File: config.mk
export PLATFORM = ihp-sg13g2
export DESIGN_NAME = sum3_arbiter
export DESIGN_NICKNAME = d
export VERILOG_FILES = /design/src/rtl/sum3_arbiter.sv
export SDC_FILE = /design/constraint.sdc
export NUM_CORES = 1
export LEC_CHECK = 0
export BUFFER_PORTS_ARGS = -buffer_cell sg13g2_buf_1
export CORE_MARGIN = 24
export CORE_UTILIZATION = 45
export CTS_BUF_LIST = sg13g2_buf_8 sg13g2_buf_16
export CTS_CLUSTER_SIZE = 7
export DETAILED_ROUTE_END_ITERATION = 8
export GPL_TIMING_DRIVEN = 0
export PLACE_DENSITY_LB_ADDON = 0.25
export SYNTH_ARGS = -nofsm -noshare
export SYNTH_HDL_FRONTEND = slang
export SYNTH_SLANG_ARGS = --single-unit
File: constraint.sdc
create_clock -name clk -period 1.4 [get_ports clk]
set_input_delay 0.14 -clock clk [delete_from_list [all_inputs] [get_ports clk]]
set_output_delay 0.14 -clock clk [all_outputs]
set_load 0.01 [all_outputs]
File: src/rtl/sum3_arbiter.sv
// Round-robin sharer of one sum-every-3 datapath; grants whole 3-sample groups and tags each sum with its owner.
// Latency: grant 1 cycle after req while idle; tagged result 2 cycles after the third accepted sample.
// Backpressure: only the owner sees o_rdy; others wait for the group to end; valid gaps just stretch the group.
module sum3_arbiter #(
  parameter int N   = 4,
  parameter int IW  = 4,
  parameter int OW  = 6,
  parameter int IDW = $clog2(N)
) (
  input  logic            clk,
  input  logic            rst,
  input  logic [N-1:0]    req,
  input  logic [N-1:0]    i_dval,
  input  logic [N*IW-1:0] i,
  output logic [N-1:0]    o_rdy,
  output logic [N-1:0]    o_gnt,
  output logic            sum_rst_n,
  output logic            sum_dval,
  output logic [IW-1:0]   sum_i,
  input  logic            sum_o_dval,
  input  logic [OW-1:0]   sum_o,
  output logic            o_dval,
  output logic [IDW-1:0]  o_id,
  output logic [OW-1:0]   o,
  output logic            o_err
);

  typedef enum logic {IDLE, BUSY} state_t;

  state_t         state, state_nxt;
  logic [IDW-1:0] owner, owner_nxt;
  logic [IDW-1:0] last, last_nxt;
  logic [1:0]     cnt, cnt_nxt;
  logic           pend;
  logic [IDW-1:0] pend_id;

  logic           accept;
  logic           third;
  logic [IW-1:0]  sel_sample;
  logic [IDW-1:0] arb_start;
  logic [IDW-1:0] arb_idx;
  logic [IDW-1:0] arb_id;
  logic           arb_found;

  // The datapath is cleared together with this block so groups restart aligned.
  assign sum_rst_n = !rst;

  // Search starts after `last` when idle, after the finishing owner at group end.
  assign arb_start = (state == BUSY) ? owner : last;

  // Round-robin pick: scan far-to-near so the nearest requester after arb_start wins.
  always_comb begin
    arb_found = 1'b0;
    arb_id    = '0;
    arb_idx   = '0;
    for (int k = N; k >= 1; k--) begin
      arb_idx = IDW'((int'(arb_start) + k) % N);
      if (req[arb_idx]) begin
        arb_found = 1'b1;
        arb_id    = arb_idx;
      end
    end
  end

  // One-hot grant and ready for the current owner; zero while idle.
  always_comb begin
    o_gnt = '0;
    if (state == BUSY) o_gnt[owner] = 1'b1;
  end

  assign o_rdy = o_gnt;

  // Owner's sample mux, feeding the datapath only on an accepted beat.
  always_comb begin
    sel_sample = '0;
    for (int k = 0; k < N; k++) begin
      if (owner == IDW'(k)) sel_sample = i[k*IW +: IW];
    end
  end

  assign accept   = (state == BUSY) && i_dval[owner];
  assign third    = accept && (cnt == 2'd2);
  assign sum_dval = accept;
  assign sum_i    = accept ? sel_sample : '0;

  // Next-state: grab a winner when idle; at the third accept re-arbitrate with no bubble.
  always_comb begin
    state_nxt = state;
    owner_nxt = owner;
    last_nxt  = last;
    cnt_nxt   = cnt;
    case (state)
      IDLE: begin
        if (arb_found) begin
          state_nxt = BUSY;
          owner_nxt = arb_id;
          last_nxt  = arb_id;
          cnt_nxt   = 2'd0;
        end
      end
      BUSY: begin
        if (accept) begin
          if (cnt == 2'd2) begin
            cnt_nxt = 2'd0;
            if (arb_found) begin
              owner_nxt = arb_id;
              last_nxt  = arb_id;
            end else begin
              state_nxt = IDLE;
            end
          end else begin
            cnt_nxt = cnt + 2'd1;
          end
        end
      end
      default: state_nxt = IDLE;
    endcase
  end

  // Sequencer state registers.
  always_ff @(posedge clk) begin
    if (rst) begin
      state <= IDLE;
      owner <= '0;
      last  <= IDW'(N - 1);
      cnt   <= 2'd0;
    end else begin
      state <= state_nxt;
      owner <= owner_nxt;
      last  <= last_nxt;
      cnt   <= cnt_nxt;
    end
  end

  // Result path: the datapath must answer exactly one cycle after a third accept;
  // a missing or unexpected sum_o_dval is flagged. pend refills after it is consumed.
  always_ff @(posedge clk) begin
    if (rst) begin
      pend    <= 1'b0;
      pend_id <= '0;
      o_dval  <= 1'b0;
      o_id    <= '0;
      o       <= '0;
      o_err   <= 1'b0;
    end else begin
      o_dval <= pend && sum_o_dval;
      o_err  <= pend ^ sum_o_dval;
      if (pend && sum_o_dval) begin
        o_id <= pend_id;
        o    <= sum_o;
      end
      pend <= third;
      if (third) pend_id <= owner;
    end
  end

endmodule

==> summary.txt, run 1 <==
Final layout
  • Share of layout cells above drive strength 1: ~4.6%
  • Area growth from synthesis to layout: 31.6%
  • Area of the multi-input gates: 0.00103 mm²
  • Number of inserted diodes: 0
  • FF/Latch Area: ~980 µm²
  • Net count, final: around 250
  • Fill cells: approximately 250

Setup path
  • Data arrival, critical path: ~1200 ps
  • Cell type with the highest occurrence count on the critical path: buf_1
  • Sum of buffers and inverters on the critical path: 3
  • Largest fanout on the critical path: 8
  • CP Class: flip-flop to output port
  • Cell with the largest stage delay on the worst path: mux4_1
  • Largest incremental delay on the critical path: between 200 and 300 ps
  • Family of cells with the greatest summed delay on the critical path: buffers and inverters
  • Type of element launching the critical path: flip-flop
  • Kind of capture point of the worst setup path: output port
  • Origin of the critical flop-to-flop path: owner[0]
  • Worst setup path start: owner[1]
  • Worst path required time: roughly 1300 ps
  • CP Cell Sequence: buf_1 -> buf_1 -> mux4_1 -> nor2b_1 -> buf_1

Synthesis
  • Leading area contributor after synthesis: dfrbpq_1
  • Cell types occupying the most area after synthesis: dfrbpq_1 45%, mux4_1 8.7%, nand2_1 6.6%
  • Area share of the largest cell type after synthesis: between 40% and 50%
  • Share of synthesized area occupied by flip-flops and latches: approximately 45%
  • Post-synth top flop: dfrbpq_1
  • Mapped cell area: approximately 0.0022 mm²
  • Synthesis warning total: 1
  • Library cells used by synthesis: 27
  • Synth cell count leaders: 20 x dfrbpq_1, 20 x nand2_1, 13 x a21oi_1, 9 x inv_1
  • Yosys reg bits: 20
  • Synthesized area per cell: 16.6 µm²
  • Count of mapped cells out of synthesis: roughly 130

STA
  • Minimum clock period: between 1000 and 1500 ps
  • Final Skew: around 1.3 ps
  • Upper clock frequency limit: 0.765 GHz
  • Setup violation total in the final timing report: 0
  • Worst relative slew slack: between 80% and 90%
  • Final cycle utilization of the critical path: approximately 93%
  • Max Transition Viols Final: 0
  • Setup repair after global routing missed its margin: no
  • Pins over their fanout limit: 0
  • Hold Vio Cnt, Final: 0
  • Final worst setup slack: between 90 and 100 ps
  • Setup TNS: 0 ps
  • Transition time at the pin with the least slew margin: approximately 290 ps

Clock tree
  • Sink Count: 20
  • Clock H-tree levels: 2
  • Worst-path clk slew: 30 ps
  • Cell at the root of the clock tree: buf_8
  • Post-CTS setup buffer count: 0
  • Largest buffer count on any clock path: 2
  • TritonCTS clock tree: built
  • Clock Latency Late Sink: approximately 140 ps
  • CTS Buf Count: 5

Die
  • Die Height: 118 µm
  • Count of inserted tapcells: 0
  • Floorplan row count: 17
  • Number of ports placed on the die boundary: between 50 and 60
  • Die area: ~0.014 mm²
  • Std-Cell Core Area: 0.00447 mm²
  • Initial Util: about 49%
  • Die Width: ~120 µm

Flow run
  • Count of maximum capacitance violations: 0

Route
  • WL/cell: 25.0 µm
  • Detailed-routing iteration count for the pre-antenna-repair pass: 4
  • Iteration-0 DRC count of the detailed router: ~110
  • Detailed-route vias per instance: ~5.4
  • Number of nets still failing antenna checks after routing: 0
  • Total number of vias: ~1.2k
  • Routed WL: ~5400 µm
  • DRC violations left: 0

Pwr
  • Relative contribution of the clock network to total power: roughly 29%
  • Switch share: approximately 18%
  • Maximum resistive drop on vdd: 4.63 mV
  • Cell Pwr Density: around 500 mW/mm²
  • Leakage dissipation: 111 nW
  • Switching component of the power: ~0.00025 W
  • Reg power frac: 56.9%
  • Cell internal power dissipation: between 0.001 and 0.0015 W
  • Logic gate share of total power: 14.2%

Worst hold path
  • Startpoint of the lowest-slack hold path: sum_o[2]
  • Worst min path class: primary input to flip-flop

Placed design
  • Weighted congestion at the end of routability-driven global placement: ~0.51
  • Worst setup slack before clock tree synthesis: approximately 66 ps
  • # port buffers: 55
  • DPL Wire Length: between 4000 and 5000 µm

Run status
  • Outcome: finished, final reports clean

Global routing
  • Tot GR Track Use: roughly 5.7%
  • Via count of the first global-routing pass: about 1.2k
  • Maximum number of pins on one net before global-route repair: 9
  • Wire length of the first global-routing pass: roughly 8500 µm
  • Initial antenna violation count: 0
  • GRT overflow: 0
-- worst paths after layout --
| path | endpoint | slack (ps) | cells after the start |
|---|---|---|---|
| worst max register to register | last[0] | 100 | 7 |
| worst min register to register | o[4] | 300 | 2 |
| worst max-delay path | sum_i[3] | 90 | 5 |
| worst min-delay path | o[2] | 170 | 3 |
-- state kept, by name (all words and copies together) (netlist names) --
name     cells
state        1
cnt          2
o_dval       1
owner        2
pend_id      2
o_id         2
o_err        1
last         2
o            6
pend         1
-- metrics by stage --
stage / utilization (%) / hold WS (ps) / instance area [µm²] / power, W / instances
floorplan: - / 245 / 2330 / 0.000936 / 151
global placement: 61.0 / 285 / 2730 / 0.000989 / 206
detailed placement: 61.8 / 293 / 2770 / 0.00100 / 211
CTS: 64.5 / 165 / 2880 / 0.00141 / 216
global route: 64.5 / 162 / 2880 / 0.00146 / 216
finish: 64.5 / 173 / 2880 / 0.00140 / 216
-- kinds of logic after synthesis --
group | after synthesis | synth area share (%)
muxes | 10 | 12.8
other | 1 | 0.331
DFF | 20 | 44.7
AOI/OAI and AO/OA | 25 | 10.9
and+or+nand+nor | 56 | 22.5
buffers and inverters | 19 | 8.03
xor gates and xnor gates | 1 | 0.662
-- power by group through the flow --
stage	registers (W)	logic [W]	clock network [W]
after floorplan	0.000802	0.000134	0
after global placement	0.000804	0.000185	0
after detailed placement	0.000804	0.000196	0
after CTS	0.000798	0.000197	0.000414
after global routing	0.000799	0.000218	0.000443
final	0.000798	0.000199	0.000406
-- placed cells by master, fill, tap and decap left out, drive strengths merged --
master	instances
and3	3
nor4	2
nand3	4
buf	75
nand3b	1
mux4	5
tiehi	20
nand4	3
a21o	3
nor3	2
a21oi	13
mux2	5
xnor2	1
nand2	20
nand2b	3
dfrbpq	20
and2	4
inv	9
a22oi	1
o21ai	8
or2	1
nor2	7
nor2b	6
-- what timing repair did --
item,CTS,global route
hold buffers,0,0
resized for setup,0,1
setup endpoints to repair,0,4
-- tightest hold or removal path, stage by stage --
cell and delay [ps]:
buf_1 50, nand2_1 30, a21oi_1 50
-- metal layers --
metal | wire length [µm] | GRT usage [%] | vias up
Metal5 | 0 | 0 | -
Metal3 | 1680 | 6.66 | 39
Metal2 | 3460 | 17.3 | 516
Metal1 | - | - | 620
Metal4 | 247 | 0 | 0
-- layout make-up --
class	instances	area share [%]
inverter	9	1.70
sequential	20	34.0
buffer	10	4.40
multi-input combinational	92	35.7
tie	20	5.03
timing repair buffer	60	15.2
clock buffer	5	4.09
No activity file was read; power rests on OpenSTA's default activity.
==> run 2: changes to the inputs <==
--- a/config.mk
+++ b/config.mk
@@ -12,7 +12,7 @@
 export CTS_CLUSTER_SIZE = 7
 export DETAILED_ROUTE_END_ITERATION = 8
 export GPL_TIMING_DRIVEN = 0
-export PLACE_DENSITY_LB_ADDON = 0.25
+export PLACE_DENSITY = 0.77
 export SYNTH_ARGS = -nofsm -noshare
 export SYNTH_HDL_FRONTEND = slang
 export SYNTH_SLANG_ARGS = --single-unit
==> run 2 against run 1 <==
Net effect:
- setup slack better by 27 ps
- via count down 2.4%
- first-iteration DRC count down 20%
- clock power about the same
- non-clock buffer count up 1
- hold slack worse by 6.0 ps
- cell count up 0.46%
- sequential power about the same
- wire length down 2.6%
- flip-flop and latch count unchanged
- total power down 0.12%
==> summary.txt, run 2 (synthesized netlist as in run 1, its figures left out) <==
Run status
  • Outcome: finished, final reports clean

Final layout
  • Net count, final: 252 (+0.40%)
  • Area growth from synthesis to layout: 32.0%
  • Post-layout instance area: 0.00289 mm² (+0.31%)
  • Share of layout cells above drive strength 1: 5.07% (+0.44 points)
  • Max reg flops: 6 (unchanged)
  • Most common library cell in the layout ignoring fill and taps: buf_1
  • Number of inserted diodes: 0 (unchanged)
  • Reg with most FFs: o
  • Most used cells in the layout excluding fill and tap cells: 67 x buf_1, 20 x nand2_1, 20 x dfrbpq_1, 20 x tiehi, 13 x a21oi_1

Worst hold path
  • Startpoint of the lowest-slack hold path: sum_o[3]
  • WHS Path Cells: 3 (unchanged)
  • Worst min path class: primary input to flip-flop
  • End of the worst hold path: o[3]

STA
  • Minimum clock period: 1280 ps (-26.9 ps)
  • Setup TNS: 0 ps (unchanged)
  • Worst relative slew slack: 88.9% (+0.29 points)
  • Pins over their fanout limit: 0 (unchanged)
  • Final cycle utilization of the critical path: 91.4% (-1.9 points)
  • Hold Vio Cnt, Final: 0 (unchanged)
  • Transition time at the pin with the least slew margin: 279 ps (-7.32 ps)
  • Final Skew: 1.59 ps (+0.244 ps)
  • Setup repair after global routing missed its margin: no
  • Upper clock frequency limit: 0.782 GHz (+2.1%)
  • Setup violation total in the final timing report: 0 (unchanged)
  • Final worst setup slack: 120 ps (+26.9 ps)
  • Max Transition Viols Final: 0 (unchanged)
  • Hold WS: 167 ps (-6.01 ps)

Global routing
  • Wire length of the first global-routing pass: 7910 µm (-6.7%)
  • Via count of the first global-routing pass: 1117 (-5.7%)
  • Initial antenna violation count: 0 (unchanged)
  • GRT overflow: 0 (unchanged)
  • Tot GR Track Use: 5.32% (-0.34 points)
  • Maximum number of pins on one net before global-route repair: 9 (unchanged)

Setup path
  • CP Cell Sequence: buf_1 -> buf_1 -> mux4_1 -> nor2b_1 -> buf_1
  • Largest fanout on the critical path: 8 (unchanged)
  • Cell with the largest stage delay on the worst path: mux4_1
  • Worst path required time: 1260 ps (about the same)
  • Depth of the worst register-to-register path: 7 (unchanged)
  • CP Class: flip-flop to output port
  • Sum of buffers and inverters on the critical path: 3 (unchanged)
  • Worst setup slack for register-to-register paths: 130 ps (+30 ps)
  • Origin of the critical flop-to-flop path: state
  • Largest incremental delay on the critical path: 270 ps (about the same)
  • Cell type with the highest occurrence count on the critical path: buf_1
  • Data arrival, critical path: 1140 ps (-30 ps)
  • Family of cells with the greatest summed delay on the critical path: buffers and inverters
  • Worst reg2reg endpoint: owner[1]
  • Kind of capture point of the worst setup path: output port
  • Type of element launching the critical path: flip-flop

Clock tree
  • Clock H-tree levels: 2 (unchanged)
  • Clock Latency Late Sink: 140 ps (about the same)
  • Quantity of hold-fixing buffers added after cts: 0 (unchanged)
  • TritonCTS clock tree: built
  • CTS Buf Count: 5 (unchanged)
  • Cell at the root of the clock tree: buf_8
  • Largest buffer count on any clock path: 2 (unchanged)
  • Sink Count: 20 (unchanged)
  • Worst-path clk slew: 30 ps (about the same)

Placed design
  • Weighted congestion at the end of routability-driven global placement: 0.496 (-2.2%)
  • DPL Wire Length: 4510 µm (-2.0%)
  • # port buffers: 55 (unchanged)
  • Post-Place Cell Area: 0.00277 mm² (unchanged)
  • Worst setup slack before clock tree synthesis: 70.0 ps (+4.29 ps)

Route
  • Routed WL: 5250 µm (-2.6%)
  • DRT Metal2 WL: 3530 µm (+1.9%)
  • Detailed-routing iteration count for the pre-antenna-repair pass: 5 (+1)
  • DRC violations left: 0 (unchanged)
  • WL/cell: 24.2 µm (-3.0%)
  • Metal3 routed WL: 1600 µm (-4.6%)
  • Detailed-route vias per instance: 5.29 (-2.8%)
  • Sum of Metal4 wire segment lengths after detailed routing: 116 µm (-53%)
  • Number of nets still failing antenna checks after routing: 0 (unchanged)
  • Total number of vias: 1147 (-2.4%)
  • Iteration-0 DRC count of the detailed router: 84 (-20%)

Die
  • Count of inserted tapcells: 0 (unchanged)
  • Number of ports placed on the die boundary: 57 (unchanged)
  • Die Height: 118 µm (unchanged)
  • Std-Cell Core Area: 0.00447 mm² (unchanged)
  • Floorplan row count: 17 (unchanged)
  • Die Width: 118 µm (unchanged)
  • Die area: 0.0139 mm² (unchanged)
  • Initial Util: 49.0% (unchanged)

Pwr
  • Total power of the final layout: 0.00140 W (-0.12%)
  • Cell Pwr Density: 484 mW/mm² (-0.44%)
  • Leakage dissipation: 115 nW (+4.1%)
  • Maximum resistive drop on vdd: 3.88 mV (-16%)

Flow run
  • Count of maximum capacitance violations: 0 (unchanged)
[run 2: cell count changes in the layout (fill, tap and decap cells not counted), sizes merged]
cell  change
buf       +1
[run 2: how the worst max path moves through the flow]
stage	startpoint	cells past startpoint	end
finish	owner[1]	5	sum_i[3]
global route	state	7	owner[1]
CTS	state	7	owner[1]
detailed placement	state	7	owner[1]
global placement	state	6	owner[1]
floorplan	state	6	owner[1]
[run 2: what timing repair did]
item | in CTS | in global routing
setup endpoints to repair | 0 | 4
endpoints found under the hold margin | 0 | 0
resized for setup | 0 | 2
setup buffers | 0 | 1
[run 2: cell type report]
| cell class | instances | area (µm²) |
|---|---|---|
| fill | 224 | 1580 |
| multi-input combinational | 92 | 1030 |
| sequential | 20 | 980 |
| timing repair buffer | 61 | 446 |
| tie | 20 | 145 |
| buffer | 10 | 127 |
| clock buffer | 5 | 118 |
| inverter | 9 | 49.0 |
[run 2: routing by layer]
layer	part of all wire (%)	track usage [%]	vias up
Metal3	30	6.19	24
Metal2	67	16.3	499
Metal5	0.11	0	-
Metal1	-	-	622
Metal4	2.2	0	2
[run 2: per-stage QoR]
step | instances | utilization (%)
6_report | 217 | 64.7
5_1_grt | 217 | 64.7
4_1_cts | 216 | 64.5
3_5_place_dp | 211 | 61.8
3_3_place_gp | 206 | 61.0
2_1_floorplan | 151 | -
[run 2: worst register-to-register path, stage delays in order (launching register included)]
cell	delay (ps)
dfrbpq_1	210
buf_16	90
buf_2	110
mux2_1	190
o21ai_1	150
a21o_1	140
nand4_1	150
a21oi_1	90
[run 2: power by group]
group / total [W] / internal, W / switching [W]
Sequential: 0.000799 / 0.000789 / 0.0000105
Clock: 0.000404 / 0.000263 / 0.000141
Combinational: 0.000199 / 0.000105 / 0.0000937
Total: 0.00140 / 0.00116 / 0.000245
